File: src/rtl/adder_pkg.sv
// Shared defaults and elaboration helpers for the pipelined adder family.
package adder_pkg;

    localparam int unsigned DEF_WIDTH = 16;
    localparam int unsigned DEF_CHUNK = 4;

    function automatic int unsigned nstg(input int unsigned width, input int unsigned chunk);
        return width / chunk;
    endfunction

    // Elaboration-time legality check for a WIDTH/CHUNK pair.
    function automatic bit chunk_fits(input int unsigned width, input int unsigned chunk);
        return (chunk != 0) && ((width % chunk) == 0);
    endfunction

endpackage

File: src/rtl/adder_stage.sv
// One CHUNK-bit registered slice of the carry chain; cm_o is the combinational
// carry into the slice MSB, used by the top level for signed overflow.
module adder_stage
    import adder_pkg::*;
#(
    parameter int unsigned CHUNK = DEF_CHUNK
) (
    input  logic             clk,
    input  logic             en,
    input  logic             rst,
    input  logic             v_i,
    input  logic [CHUNK-1:0] a_i,
    input  logic [CHUNK-1:0] b_i,
    input  logic             c_i,
    output logic [CHUNK-1:0] s_o,
    output logic             c_o,
    output logic             cm_o,
    output logic             v_o
);

    logic [CHUNK:0]   add_d;
    logic [CHUNK-1:0] s_q;
    logic             c_q;
    logic             v_q;

    always_comb begin
        add_d = {1'b0, a_i} + {1'b0, b_i} + {{CHUNK{1'b0}}, c_i};
        cm_o  = add_d[CHUNK-1] ^ a_i[CHUNK-1] ^ b_i[CHUNK-1];
    end

    always_ff @(posedge clk) begin
        if (rst) begin
            s_q <= '0;
            c_q <= 1'b0;
            v_q <= 1'b0;
        end else if (en) begin
            s_q <= add_d[CHUNK-1:0];
            c_q <= add_d[CHUNK];
            v_q <= v_i;
        end
    end

    assign s_o = s_q;
    assign c_o = c_q;
    assign v_o = v_q;

endmodule

File: src/rtl/pipelined_adder.sv
// Pipelined WIDTH-bit adder/subtractor: NSTG registered CHUNK-bit slices with
// operand skew and sum de-skew, valid/ready on both sides.
module pipelined_adder
    import adder_pkg::*;
#(
    parameter int unsigned WIDTH = DEF_WIDTH,
    parameter int unsigned CHUNK = DEF_CHUNK
) (
    input  logic             clk,
    input  logic             rst,
    input  logic             in_valid,
    output logic             in_ready,
    input  logic [WIDTH-1:0] a,
    input  logic [WIDTH-1:0] b,
    input  logic             cin,
    input  logic             sub,
    output logic             out_valid,
    input  logic             out_ready,
    output logic [WIDTH-1:0] sum,
    output logic             cout,
    output logic             ovf
);

    localparam int unsigned NSTG = nstg(WIDTH, CHUNK);

    if (!chunk_fits(WIDTH, CHUNK)) begin : g_bad_cfg
        $error("pipelined_adder: WIDTH must be a non-zero multiple of CHUNK");
    end

    logic             adv;
    logic [WIDTH-1:0] b_eff;
    logic             c0;
    logic [NSTG-1:0]  v_w;
    logic [NSTG-1:0]  c_w;
    logic [NSTG-1:0]  cm_w;
    logic             ovf_q;
    logic             unused_cm;

    assign adv      = !out_valid || out_ready;
    assign in_ready = adv;
    assign b_eff    = sub ? ~b : b;
    assign c0       = sub ? ~cin : cin;

    // Only the MSB slice's carry-in-to-MSB feeds ovf; the rest are intentionally dropped.
    assign unused_cm = ^cm_w;

    for (genvar k = 0; k < NSTG; k++) begin : g_stg
        logic [CHUNK-1:0] a_k;
        logic [CHUNK-1:0] b_k;
        logic [CHUNK-1:0] s_k;
        logic             c_k;
        logic             v_k;

        if (k == 0) begin : g_head
            assign a_k = a[CHUNK-1:0];
            assign b_k = b_eff[CHUNK-1:0];
            assign c_k = c0;
            assign v_k = in_valid;
        end else begin : g_skew
            // Chunk k waits k cycles so it meets the carry from slice k-1.
            logic [CHUNK-1:0] skw_a_q [k];
            logic [CHUNK-1:0] skw_b_q [k];

            always_ff @(posedge clk) begin
                if (rst) begin
                    for (int unsigned i = 0; i < k; i++) begin
                        skw_a_q[i] <= '0;
                        skw_b_q[i] <= '0;
                    end
                end else if (adv) begin
                    skw_a_q[0] <= a[k*CHUNK +: CHUNK];
                    skw_b_q[0] <= b_eff[k*CHUNK +: CHUNK];
                    for (int unsigned i = 1; i < k; i++) begin
                        skw_a_q[i] <= skw_a_q[i-1];
                        skw_b_q[i] <= skw_b_q[i-1];
                    end
                end
            end

            assign a_k = skw_a_q[k-1];
            assign b_k = skw_b_q[k-1];
            assign c_k = c_w[k-1];
            assign v_k = v_w[k-1];
        end

        adder_stage #(
            .CHUNK (CHUNK)
        ) u_stage (
            .clk  (clk),
            .en   (adv),
            .rst  (rst),
            .v_i  (v_k),
            .a_i  (a_k),
            .b_i  (b_k),
            .c_i  (c_k),
            .s_o  (s_k),
            .c_o  (c_w[k]),
            .cm_o (cm_w[k]),
            .v_o  (v_w[k])
        );

        if (k == NSTG - 1) begin : g_tail
            logic msb_a;
            logic msb_b;
            logic ovf_d;

            assign msb_a = a_k[CHUNK-1];
            assign msb_b = b_k[CHUNK-1];
            // carry-in-to-MSB XOR carry-out-of-MSB, registered beside the last slice.
            assign ovf_d = cm_w[k] ? ~(msb_a | msb_b) : (msb_a & msb_b);

            always_ff @(posedge clk) begin
                if (rst) begin
                    ovf_q <= 1'b0;
                end else if (adv) begin
                    ovf_q <= ovf_d;
                end
            end

            assign sum[k*CHUNK +: CHUNK] = s_k;
        end else begin : g_deskew
            localparam int unsigned DEPTH = NSTG - 1 - k;
            logic [CHUNK-1:0] dsk_q [DEPTH];

            always_ff @(posedge clk) begin
                if (rst) begin
                    for (int unsigned i = 0; i < DEPTH; i++) begin
                        dsk_q[i] <= '0;
                    end
                end else if (adv) begin
                    dsk_q[0] <= s_k;
                    for (int unsigned i = 1; i < DEPTH; i++) begin
                        dsk_q[i] <= dsk_q[i-1];
                    end
                end
            end

            assign sum[k*CHUNK +: CHUNK] = dsk_q[DEPTH-1];
        end
    end

    assign out_valid = v_w[NSTG-1];
    assign cout      = c_w[NSTG-1];
    assign ovf       = ovf_q;

endmodule

File: config.mk
export PLATFORM = asap7
export DESIGN_NAME = pipelined_adder
export DESIGN_NICKNAME = d
export VERILOG_FILES = /design/src/rtl/adder_pkg.sv /design/src/rtl/adder_stage.sv /design/src/rtl/pipelined_adder.sv
export SDC_FILE = /design/constraint.sdc
export NUM_CORES = 1
export LEC_CHECK = 0
export BUFFER_PORTS_ARGS = -buffer_cell BUFx2_ASAP7_75t_R
export CAP_MARGIN = 20
export CORE_ASPECT_RATIO = 1.75
export CORE_MARGIN = 1
export CORE_UTILIZATION = 50
export CORNER = TC
export CTS_CLUSTER_DIAMETER = 50
export CTS_CLUSTER_SIZE = 30
export DETAILED_ROUTE_END_ITERATION = 8
export HOLD_SLACK_MARGIN = 12.0
export PLACE_DENSITY = 0.72
export SLEW_MARGIN = 5
export SYNTH_ARGS = -nofsm -noshare
export SYNTH_HDL_FRONTEND = slang
export SYNTH_SLANG_ARGS = --single-unit
export TNS_END_PERCENT = 50
File: constraint.sdc
# times in ps, capacitances in fF
create_clock -name clk -period 550 [get_ports clk]
set_input_delay 82.5 -clock clk [delete_from_list [all_inputs] [get_ports clk]]
set_output_delay 82.5 -clock clk [all_outputs]
set_load 1 [all_outputs]
==> reports/qor.json, run 1 <==
{
  "run_status": "finished, final reports clean",
  "synth_top_flop_cell": "DFFHQNx1_ASAP7_75t_R",
  "ys_seq_area_frac": 0.442,
  "worst_setup_end_kind": "primary output",
  "max_cap_violations": 0,
  "firstDrtPassIters": 4,
  "finalWeightedCongestion": 0.527,
  "synth_top_cells_by_area": "DFFHQNx1_ASAP7_75t_R 44%, OA211x2_ASAP7_75t_R 17%, NAND2x1_ASAP7_75t_R 11%",
  "worst_slew_margin_rel": 0.0880,
  "critical_path.slowest_cell": "DFFHQNx1_ASAP7_75t_R",
  "cell_chain_of_the_critical_path": "NOR2x2, INVx3, BUFx2",
  "max_freq_ghz": 2.84,
  "syn_to_final_growth_pct": 10.6,
  "num_antenna_cells": 0,
  "place_ws_ps": 140,
  "worst_hold_path_type": "primary input to flop",
  "clkPwrFrac": 0.310,
  "critical_path_at_ps": 269,
  "ctsLongestPathBuffers": 2,
  "synthCells": 468,
  "drive_above_1_share": 0.438,
  "clock-root-buffer": "BUFx4_ASAP7_75t_R",
  "rsz_0062_raised_after_global_routing": "false",
  "die_width_microns": 10.5,
  "count_of_input_and_output_buffers": 57,
  "ctsHtreeMaxLevel": 3,
  "vias": 3836,
  "via_per_inst": 6.27,
  "yosysTopAreaCell": "DFFHQNx1_ASAP7_75t_R",
  "detail_route.drc_violations": 0,
  "finalClockSkew_ps": 4.83,
  "hpwlAfterDp_microns": 711,
  "critPathMaxStageDelay_ps": 69,
  "netSwitchingPower_mw": 0.112,
  "synth_common_cells": "97 x DFFHQNx1_ASAP7_75t_R, 93 x OA211x2_ASAP7_75t_R, 82 x NAND2x1_ASAP7_75t_R, 71 x INVx1_ASAP7_75t_R, 39 x BUFx2_ASAP7_75t_R",
  "cts_buffers": 9,
  "postLayoutSetupSlackWorst_ps": 198,
  "post_synth_instance_area_sq_um": 63.9,
  "synth_largest_type_area_fraction": 0.442,
  "internal_power_mw": 0.346,
  "drt_first_iter_violations": 149,
  "synth_most_common_cell": "DFFHQNx1_ASAP7_75t_R",
  "cts_setup_buffers": 0,
  "slew_viol_final": 0,
  "postSynth.asyncResetShare": 0,
  "finalWirelength_mm": 1.04,
  "insertion_delay_ps": 66,
  "drt-wirelength-per-cell_microns": 1.69,
  "dieHeight_microns": 17.0,
  "syn_area_per_cell_sq_um": 0.137,
  "cts_tree": "built",
  "worst-endpoint-required_ps": 468,
  "critical_path_class": "flop to primary output",
  "floorplan.io_pins": 58,
  "final.min_clock_period_ps": 352,
  "floorplan.rows": 55,
  "netlist-cell-type-count": 26,
  "fin_tns_setup_ps": 0,
  "part_of_the_power_in_registers": 0.524,
  "design.die.area_sq_um": 179,
  "timing.critical_path.from_type": "flop",
  "design.final.nets": 547,
  "numClockSinks": 97,
  "critPathMaxFanout": 60,
  "pin_count_of_the_biggest_net_entering_global_routing": 92,
  "max-vdd-ir-drop_uv": 1830,
  "syn-num-nets": 517,
  "critical_path_buf_inv_count": 2,
  "cellLeakagePower_nw": 60.0,
  "power.density_cell_area_nw_per_um2": 6470,
  "clk_pin_slew_worst_paths_ps": 29,
  "cts_hold_repair.buffers": 0,
  "totalPowerFinal_mw": 0.458,
  "cts-resized-gates": 0,
  "fin_crit_sh": 0.640,
  "core_sq_um": 126,
  "initial_core_util": 0.508,
  "postSynthRegisterBits": 97,
  "drtAntennaViolNets": 0,
  "grt_util_all_layers": 0.0749,
  "worstMarginPinSlew_ps": 292,
  "comb_power_share": 0.166,
  "yosysWarnings": 1,
  "hold_violations": 0,
  "grt_pass1_wl_mm": 1.73,
  "path_delay_family": "buffers and inverters",
  "p_sw_frac": 0.245,
  "grt_remaining_overflow": 0,
  "first_global_vias": 3823,
  "setup_viol": 0
}
==> metal layers <==
| layer | global-route usage | vias to the layer above | wire length, microns |
|---|---|---|---|
| M4 | 0.0182 | 51 | 50 |
| M3 | 0.162 | 148 | 565 |
| M7 | 0 | - | 0 |
| M5 | 0.0321 | 0 | 48 |
| M6 | 0 | 0 | 0 |
| M2 | 0.151 | 2083 | 371 |
| M1 | - | 1554 | - |
==> worst register-to-register path, stage delays in order (launching register included) <==
cell	delay, ps
DFFHQNx1_ASAP7_75t_R	69
NOR2x2_ASAP7_75t_R	21
INVx3_ASAP7_75t_R	67
BUFx6f_ASAP7_75t_R	88
NAND2x1_ASAP7_75t_R	34
OA211x2_ASAP7_75t_R	39
==> kinds of logic after synthesis <==
kind of cell,Yosys count,synth area share
compound gates,106,0.196
buf+inv,113,0.0976
flops,97,0.442
xor+xnor,26,0.0652
simple gates,109,0.152
fa+ha+maj,17,0.0474
==> power groups by stage <==
stage,clock [mW],sequential [mW],combinational (mW)
after floorplan,0,0.248,0.0645
after global placement,0,0.249,0.0753
after detailed placement,0,0.249,0.0759
after CTS,0.143,0.240,0.0764
after global routing,0.149,0.241,0.0799
final,0.142,0.240,0.0759
==> placed cells by master (no fill, tap or decap), drive strengths merged <==
cell type and n:
FA 11, MAJ 6, AOI21 1, OR5 1
XNOR2 15, AND3 5, INV 74, OA211 93
OAI21 3, AND2 1, NAND2 82, OR2 12
BUF 73, AO21 1, XOR2 11, OR3 4
NOR2 3, NAND3 1, AO211 1, DFFHQN 97
OAI22 4, OA21 3
==> final cells by class <==
cell class	instances	area [sq um]
clock buffers	13	1.98
clock inverters	2	0.175
fillers	699	55.2
inverters	72	3.19
multi-input cells	258	29.4
flip-flops and latches	97	28.3
well taps	110	3.21
repair buffers	60	4.48
==> per-stage QoR <==
step                       util  area [sq um]  hold WS, ps  std cells
after global routing      0.562          70.7         23.9        612
final                     0.562          70.7         26.9        612
after global placement    0.545          68.6         53.6        597
after CTS                 0.562          70.7         25.7        612
after detailed placement  0.545          68.6         53.8        597
after floorplan               -          63.9         50.2        468
==> worst paths after layout <==
check                                          from                                           to  slack [ps]  depth (start not counted)
hold reg to reg                    ovf$_SDFFE_PP0P_                             ovf$_SDFFE_PP0P_          53                          1
hold / removal                                  rst            g_stg[3].u_stage.v_o$_SDFFE_PP0P_          27                          2
setup reg to reg  g_stg[3].u_stage.v_o$_SDFFE_PP0P_  g_stg[1].g_deskew.dsk_q[0][4]$_SDFFCE_PN0P_         228                          5
setup / recovery  g_stg[3].u_stage.v_o$_SDFFE_PP0P_                                     in_ready         198                          3
==> flip-flops by register name (all words and copies together) (netlist names) <==
register / cells
ovf: 1
g_stg.g_deskew.dsk_q: 24
g_stg.u_stage.v_o: 4
g_stg.g_skew.skw_a_q: 24
g_stg.u_stage.s_o: 16
g_stg.u_stage.c_o: 4
g_stg.g_skew.skw_b_q: 24
Power figures use the tool's default switching activity.
==> inputs of run 2 (changes only) <==
Clock period 550 ps to 360 ps, I/O delays scaled along.
==> reports/qor.json, run 2 (same netlist as run 1, synthesis figures left out) <==
{
  "run_status": {"value": "finished, final reports clean", "change": "unchanged"},
  "design.final.nets": {"value": 552, "change": "was 547"},
  "worst-endpoint-required": {"value": 411, "unit": "ps", "change": "was 468 ps"},
  "cellLeakagePower": {"value": 61.2, "unit": "nW", "change": "was 60.0 nW"},
  "core": {"value": 126, "unit": "sq um", "change": "unchanged"},
  "final.min_clock_period_ps": 294,
  "num_antenna_cells": {"value": 0, "change": "unchanged"},
  "cell_count_along_the_critical_path": {"value": 8, "change": "was 3"},
  "setup_viol": {"value": 0, "change": "unchanged"},
  "worstMarginPinSlew": {"value": 181, "unit": "ps", "change": "was 292 ps"},
  "cts-resized-gates": {"value": 0, "change": "unchanged"},
  "fin_crit_sh": 0.816,
  "pin_count_of_the_biggest_net_entering_global_routing": {"value": 82, "change": "was 92"},
  "grt_util_all_layers": {"value": 0.0732, "change": "was 0.0749"},
  "critical_path_at": {"value": 345, "unit": "ps", "change": "was 269 ps"},
  "dr_wl_m4": {"value": 44, "unit": "microns", "change": "was 50 microns"},
  "max_cap_violations": {"value": 0, "change": "unchanged"},
  "layout_top_registers": {"value": "g_stg.g_deskew.dsk_q x24, g_stg.g_skew.skw_a_q x24, g_stg.g_skew.skw_b_q x24", "change": "unchanged"},
  "slew_viol_final": {"value": 0, "change": "unchanged"},
  "initial_core_util": {"value": 0.508, "change": "unchanged"},
  "numClockSinks": {"value": 97, "change": "unchanged"},
  "final_common_cell": {"value": "DFFHQNx1_ASAP7_75t_R", "change": "unchanged"},
  "hold_violations": {"value": 0, "change": "unchanged"},
  "grt_remaining_overflow": {"value": 0, "change": "unchanged"},
  "finalClockSkew": {"value": 4.75, "unit": "ps", "change": "was 4.83 ps"},
  "floorplan.io_pins": {"value": 58, "change": "unchanged"},
  "fin_tns_setup": {"value": 0, "unit": "ps", "change": "unchanged"},
  "min_delay_path_depth": {"value": 2, "change": "unchanged"},
  "critical_path_class": {"value": "flop to flop", "change": "was flop to primary output"},
  "top_layer_used": {"value": "M5", "change": "unchanged"},
  "timing.critical_path.from_type": {"value": "flop", "change": "unchanged"},
  "worst_slew_margin_rel": {"value": 0.433, "change": "was 0.0880"},
  "cts_tree": {"value": "built", "change": "unchanged"},
  "critical_path.slowest_cell": {"value": "DFFHQNx1_ASAP7_75t_R", "change": "unchanged"},
  "design.die.area": {"value": 179, "unit": "sq um", "change": "unchanged"},
  "max_freq_ghz": 3.40,
  "path_delay_family": {"value": "adder cells", "change": "was buffers and inverters"},
  "place_ws": {"value": 19.2, "unit": "ps", "change": "was 140 ps"},
  "cts_buffers": {"value": 9, "change": "unchanged"},
  "cp_dominant_cell_by_count": "FAx1_ASAP7_75t_R",
  "grt_pass1_wl": {"value": 1.68, "unit": "mm", "change": "was 1.73 mm"},
  "clk_pin_slew_worst_paths": {"value": 28, "unit": "ps", "change": "was 29 ps"},
  "rsz_0062_raised_after_global_routing": {"value": "false", "change": "unchanged"},
  "hpwlAfterDp": {"value": 710, "unit": "microns", "change": "was 711 microns"},
  "critPathMaxStageDelay": {"value": 55, "unit": "ps", "change": "was 69 ps"},
  "drtAntennaViolNets": {"value": 0, "change": "unchanged"},
  "firstDrtPassIters": {"value": 4, "change": "unchanged"},
  "die_width": {"value": 10.5, "unit": "microns", "change": "unchanged"},
  "ctsHtreeMaxLevel": {"value": 3, "change": "unchanged"},
  "clock-root-buffer": {"value": "BUFx4_ASAP7_75t_R", "change": "unchanged"},
  "power.density_cell_area": {"value": 9930, "unit": "nW/um^2", "change": "was 6470 nW/um^2"},
  "r2r.worst_path.cells": {"value": 8, "change": "was 5"},
  "critical_path_buf_inv_count": {"value": 2, "change": "unchanged"},
  "drive_above_1_share": {"value": 0.445, "change": "was 0.438"},
  "critPathMaxFanout": {"value": 2, "change": "was 60"},
  "worst_hold_path_type": {"value": "primary input to flop", "change": "unchanged"},
  "floorplan.rows": {"value": 55, "change": "unchanged"},
  "cell_chain_of_the_critical_path": {"value": "INVx1, FAx1, INVx1, FAx1, FAx1, XOR2x2, XNOR2x2, OAI22x1", "change": "was NOR2x2, INVx3, BUFx2"},
  "dieHeight": {"value": 17.0, "unit": "microns", "change": "unchanged"},
  "detail_route.drc_violations": {"value": 0, "change": "unchanged"},
  "syn_to_final_growth": {"value": 11.7, "unit": "%", "change": "was 10.6%"},
  "vias": {"value": 3743, "change": "was 3836"},
  "finalWirelength": {"value": 1.00, "unit": "mm", "change": "was 1.04 mm"},
  "drt_first_iter_violations": {"value": 154, "change": "was 149"},
  "final_cell_mix": {"value": "97 x DFFHQNx1_ASAP7_75t_R, 93 x OA211x2_ASAP7_75t_R, 82 x NAND2x1_ASAP7_75t_R", "change": "unchanged"},
  "count_of_input_and_output_buffers": {"value": 57, "change": "unchanged"},
  "max-vdd-ir-drop": {"value": 3700, "unit": "uV", "change": "was 1830 uV"},
  "worst_setup_end_kind": {"value": "flop", "change": "was primary output"},
  "route.layer.m2.wl": {"value": 361, "unit": "microns", "change": "was 371 microns"},
  "m3RoutedLength": {"value": 542, "unit": "microns", "change": "was 565 microns"},
  "via_per_inst": {"value": 6.06, "change": "was 6.27"},
  "drt-wirelength-per-cell": {"value": 1.62, "unit": "microns", "change": "was 1.69 microns"},
  "number_of_inserted_filler_cells_in_the_final_layout": {"value": 660, "change": "was 699"},
  "postLayoutSetupSlackWorst": {"value": 66.1, "unit": "ps", "change": "was 198 ps"},
  "cts_setup_buffers": {"value": 0, "change": "unchanged"},
  "finalWeightedCongestion": {"value": 0.539, "change": "was 0.527"},
  "insertion_delay": {"value": 66, "unit": "ps", "change": "about the same"},
  "ctsLongestPathBuffers": {"value": 2, "change": "unchanged"},
  "first_global_vias": {"value": 3794, "change": "was 3823"}
}
## run 2: layout make-up
class / instances / area, sq um / area share
multi-input combinational: 258 / 29.4 / 0.412
sequential: 97 / 28.3 / 0.396
timing repair buffer: 65 / 4.99 / 0.0698
tap: 110 / 3.21 / 0.0449
inverter: 72 / 3.19 / 0.0447
clock buffer: 12 / 2.00 / 0.0280
clock inverter: 4 / 0.321 / 0.00449
## run 2: report_power, final
part | internal (mW) | total [mW] | leakage (nW) | switching [mW]
registers | 0.351 | 0.367 | 21.8 | 0.0157
logic | 0.0660 | 0.116 | 36.2 | 0.0501
clock network | 0.117 | 0.226 | 3.17 | 0.109
total | 0.534 | 0.709 | 61.2 | 0.175
## run 2: stage by stage
step                      total power [mW]  hold slack (ps)   util  cell area (sq um)  std cells
after floorplan                      0.477             48.7      -               63.9        468
after global placement               0.496             54.0  0.547               68.9        599
after detailed placement             0.496             53.8  0.547               68.9        599
after CTS                            0.713             14.2  0.567               71.3        617
after global routing                 0.728             12.2  0.567               71.4        618
final                                0.709             16.8  0.567               71.4        618
## run 2: what timing repair did
item,4_1_cts,5_1_grt
endpoints found under the setup margin,0,0
hold endpoints to repair,1,1
hold buffers,2,1
## run 2: worst paths after layout
path	slack [ps]	start	to
max	66	g_stg[2].g_skew.skw_a_q[0][4]$_SDFFCE_PN0P_	g_stg[2].u_stage.s_o[3]$_SDFFE_PP0P_
min	17	a[6]	g_stg[1].g_skew.skw_a_q[0][2]$_SDFFCE_PN0P_
max reg2reg	66	g_stg[2].g_skew.skw_a_q[0][4]$_SDFFCE_PN0P_	g_stg[2].u_stage.s_o[3]$_SDFFE_PP0P_
min reg2reg	53	g_stg[3].u_stage.s_o[2]$_SDFFE_PP0P_	g_stg[3].u_stage.s_o[2]$_SDFFE_PP0P_
## run 2: worst reg2reg max path: stages (launching register included)
cell,delay (ps)
DFFHQNx1_ASAP7_75t_R,55
INVx1_ASAP7_75t_R,18
FAx1_ASAP7_75t_R,26
INVx1_ASAP7_75t_R,17
FAx1_ASAP7_75t_R,38
FAx1_ASAP7_75t_R,34
XOR2x2_ASAP7_75t_R,42
XNOR2x2_ASAP7_75t_R,35
OAI22x1_ASAP7_75t_R,13
## run 2: layer usage
layer	up-vias	track usage
M1	1565	-
M2	2000	0.142
M3	125	0.159
M4	53	0.0184
M5	0	0.0365
M6	0	0
M7	-	0
==> inputs of run 3 (changes only) <==
Clock period 360 ps to 275 ps, I/O delays scaled along.
==> reports/qor.json, run 3 (same netlist as run 1, synthesis figures left out) <==
{
  "run_status": {"value": "complete, but fails checks", "change": "was finished, final reports clean"},
  "violated_checks": "setup timing",
  "clock-root-buffer": {"value": "BUFx4_ASAP7_75t_R", "change": "unchanged"},
  "detail_route.drc_violations": {"value": 0, "change": "unchanged"},
  "cell_chain_of_the_critical_path": {"value": "INVx2, FAx1, INVx1, FAx1, FAx1, XOR2x2, XNOR2x2, OAI22x1", "change": "was INVx1, FAx1, INVx1, FAx1, FAx1, XOR2x2, XNOR2x2, OAI22x1"},
  "numClockSinks": {"value": 97, "change": "unchanged"},
  "ctsHtreeMaxLevel": {"value": 3, "change": "unchanged"},
  "power.density_cell_area": {"value": 13000, "unit": "nW/um^2", "change": "was 9930 nW/um^2"},
  "timing.critical_path.from_type": {"value": "flop", "change": "unchanged"},
  "final_common_cell": {"value": "DFFHQNx1_ASAP7_75t_R", "change": "unchanged"},
  "core": {"value": 126, "unit": "sq um", "change": "unchanged"},
  "via_per_inst": {"value": 6.11, "change": "was 6.06"},
  "insertion_delay": {"value": 66, "unit": "ps", "change": "about the same"},
  "fin_area": {"value": 73.9, "unit": "sq um", "change": "was 71.4 sq um"},
  "cts_tree": {"value": "built", "change": "unchanged"},
  "critPathMaxStageDelay": {"value": 58, "unit": "ps", "change": "was 55 ps"},
  "rsz_0062_raised_after_global_routing": {"value": "true", "change": "was false"},
  "firstDrtPassIters": {"value": 4, "change": "unchanged"},
  "grt_remaining_overflow": {"value": 0, "change": "unchanged"},
  "design.final.nets": {"value": 574, "change": "was 552"},
  "globalRoutem2Util": {"value": 0.147, "change": "was 0.142"},
  "grt_util_all_layers": {"value": 0.0702, "change": "was 0.0732"},
  "max_freq": {"value": 3.49, "unit": "GHz", "change": "was 3.40 GHz"},
  "postLayoutSetupSlackWorst": {"value": -11.9, "unit": "ps", "change": "was 66.1 ps"},
  "final_util": {"value": 0.587, "change": "was 0.567"},
  "worst_setup_end_kind": {"value": "flop", "change": "unchanged"},
  "clk_pin_slew_worst_paths": {"value": 30, "unit": "ps", "change": "was 28 ps"},
  "max_cap_violations": {"value": 0, "change": "unchanged"},
  "drt_first_iter_violations": {"value": 142, "change": "was 154"},
  "gr-usage-m3": {"value": 0.146, "change": "was 0.159"},
  "worstMarginPinSlew": {"value": 105, "unit": "ps", "change": "was 181 ps"},
  "drtAntennaViolNets": {"value": 0, "change": "unchanged"},
  "count_of_input_and_output_buffers": {"value": 57, "change": "unchanged"},
  "fin_crit_sh": {"value": 1.04, "change": "was 0.816"},
  "layout_top_registers": {"value": "g_stg.g_deskew.dsk_q x24, g_stg.g_skew.skw_a_q x24, g_stg.g_skew.skw_b_q x24", "change": "unchanged"},
  "die_width": {"value": 10.5, "unit": "microns", "change": "unchanged"},
  "critPathMaxFanout": {"value": 2, "change": "unchanged"},
  "syn_to_final_growth": {"value": 15.5, "unit": "%", "change": "was 11.7%"},
  "floorplan.rows": {"value": 55, "change": "unchanged"},
  "design.die.area": {"value": 179, "unit": "sq um", "change": "unchanged"},
  "place_inst": {"value": 614, "change": "was 599"},
  "cellLeakagePower": {"value": 65.1, "unit": "nW", "change": "was 61.2 nW"},
  "critical_path_at": {"value": 337, "unit": "ps", "change": "was 345 ps"},
  "critical_path.slowest_cell": {"value": "DFFHQNx1_ASAP7_75t_R", "change": "unchanged"},
  "placed_cell_area": {"value": 70.2, "unit": "sq um", "change": "was 68.9 sq um"},
  "critical_path_class": {"value": "flop to flop", "change": "unchanged"},
  "cts_buffers": {"value": 9, "change": "unchanged"},
  "num_antenna_cells": {"value": 0, "change": "unchanged"},
  "finalWirelength": {"value": 968, "unit": "microns", "change": "was 1.00 mm"},
  "finalWeightedCongestion": {"value": 0.529, "change": "was 0.539"},
  "worst_slew_margin_rel": {"value": 0.671, "change": "was 0.433"},
  "final_cell_mix": {"value": "97 x DFFHQNx1_ASAP7_75t_R, 93 x OA211x2_ASAP7_75t_R, 82 x NAND2x1_ASAP7_75t_R", "change": "unchanged"},
  "cp_dominant_cell_by_count": {"value": "FAx1_ASAP7_75t_R", "change": "unchanged"},
  "drive_above_1_share": {"value": 0.483, "change": "was 0.445"},
  "finalClockSkew": {"value": 4.98, "unit": "ps", "change": "was 4.75 ps"},
  "max-vdd-ir-drop": {"value": 3530, "unit": "uV", "change": "was 3700 uV"},
  "worst_hold_path_type": {"value": "primary input to flop", "change": "unchanged"},
  "setup_viol": {"value": 3, "change": "was 0"},
  "dieHeight": {"value": 17.0, "unit": "microns", "change": "unchanged"},
  "floorplan.io_pins": {"value": 58, "change": "unchanged"},
  "number_of_inserted_filler_cells_in_the_final_layout": {"value": 645, "change": "was 660"},
  "pin_count_of_the_biggest_net_entering_global_routing": {"value": 58, "change": "was 82"},
  "m4_track_demand_over_resource_in_global_routing": {"value": 0.0216, "change": "was 0.0184"},
  "ctsLongestPathBuffers": {"value": 2, "change": "unchanged"},
  "grt_pass1_wl": {"value": 1.65, "unit": "mm", "change": "was 1.68 mm"},
  "hold_violations": {"value": 0, "change": "unchanged"},
  "grt_most_used_layer": {"value": "M2", "change": "was M3"},
  "slew_viol_final": {"value": 0, "change": "unchanged"},
  "initial_core_util": {"value": 0.508, "change": "unchanged"},
  "vias": {"value": 3910, "change": "was 3743"},
  "hpwlAfterDp": {"value": 694, "unit": "microns", "change": "was 710 microns"},
  "stdcell_count": {"value": 640, "change": "was 618"},
  "drt-wirelength-per-cell": {"value": 1.51, "unit": "microns", "change": "was 1.62 microns"},
  "worst-endpoint-required": {"value": 325, "unit": "ps", "change": "was 411 ps"},
  "final.min_clock_period": {"value": 287, "unit": "ps", "change": "was 294 ps"},
  "first_global_vias": {"value": 3814, "change": "was 3794"},
  "fin_tns_setup": {"value": -19.4, "unit": "ps", "change": "was 0 ps"}
}
run 3: final timing paths:
kind	cells after the start	startpoint	to	slack (ps)
worst max register to register	8	g_stg[1].g_skew.skw_b_q[0][0]$_SDFFCE_PN0P_	g_stg[1].u_stage.s_o[3]$_SDFFE_PP0P_	-12
worst min-delay path	4	rst	g_stg[3].u_stage.v_o$_SDFFE_PP0P_	17
worst min register to register	1	g_stg[3].u_stage.s_o[2]$_SDFFE_PP0P_	g_stg[3].u_stage.s_o[2]$_SDFFE_PP0P_	52
worst max-delay path	8	g_stg[1].g_skew.skw_b_q[0][0]$_SDFFCE_PN0P_	g_stg[1].u_stage.s_o[3]$_SDFFE_PP0P_	-12
run 3: layer usage:
| layer | up-vias | wire [microns] |
|---|---|---|
| M1 | 1610 | - |
| M2 | 2125 | 383 |
| M3 | 141 | 495 |
| M4 | 34 | 57 |
| M5 | 0 | 32 |
| M6 | 0 | 0 |
| M7 | - | 0 |
run 3: cell type report:
class	count	area, sq um	area share
multi-input combinational	258	29.4	0.398
sequential	97	28.3	0.383
timing repair buffer	87	6.85	0.0928
inverter	72	3.31	0.0448
tap	110	3.21	0.0434
clock buffer	14	2.41	0.0326
clock inverter	2	0.394	0.00533
run 3: timing repair:
action,CTS,global route
pin swaps,6,9
resized for setup,6,2
setup endpoints to repair,4,6
hold buffers,7,0
endpoints found under the hold margin,6,0
setup buffers,0,3
run 3: per-stage QoR:
| stage | power (mW) | hold WS, ps | setup slack [ps] |
|---|---|---|---|
| 2_1_floorplan | 0.626 | 36.0 | -35.5 |
| 4_1_cts | 0.964 | 15.5 | -15.0 |
| 5_1_grt | 0.986 | 15.6 | -18.1 |
| 3_3_place_gp | 0.651 | 51.9 | -20.3 |
| 6_report | 0.961 | 17.3 | -11.9 |
| 3_5_place_dp | 0.653 | 52.3 | -24.7 |
run 3: worst max-delay path, delay by kind of cell, from the launching register on:
family	cells	cell delay (ps)
compound gates	1	14
xor+xnor	2	75
fa+ha+maj	3	92
buf+inv	2	30
flops	1	58
run 3: where the power goes:
group          switching (mW)  internal [mW]  total [mW]
sequential             0.0203          0.460       0.480
combinational          0.0658         0.0919       0.158
clock                   0.142          0.181       0.323
total                   0.228          0.732       0.961
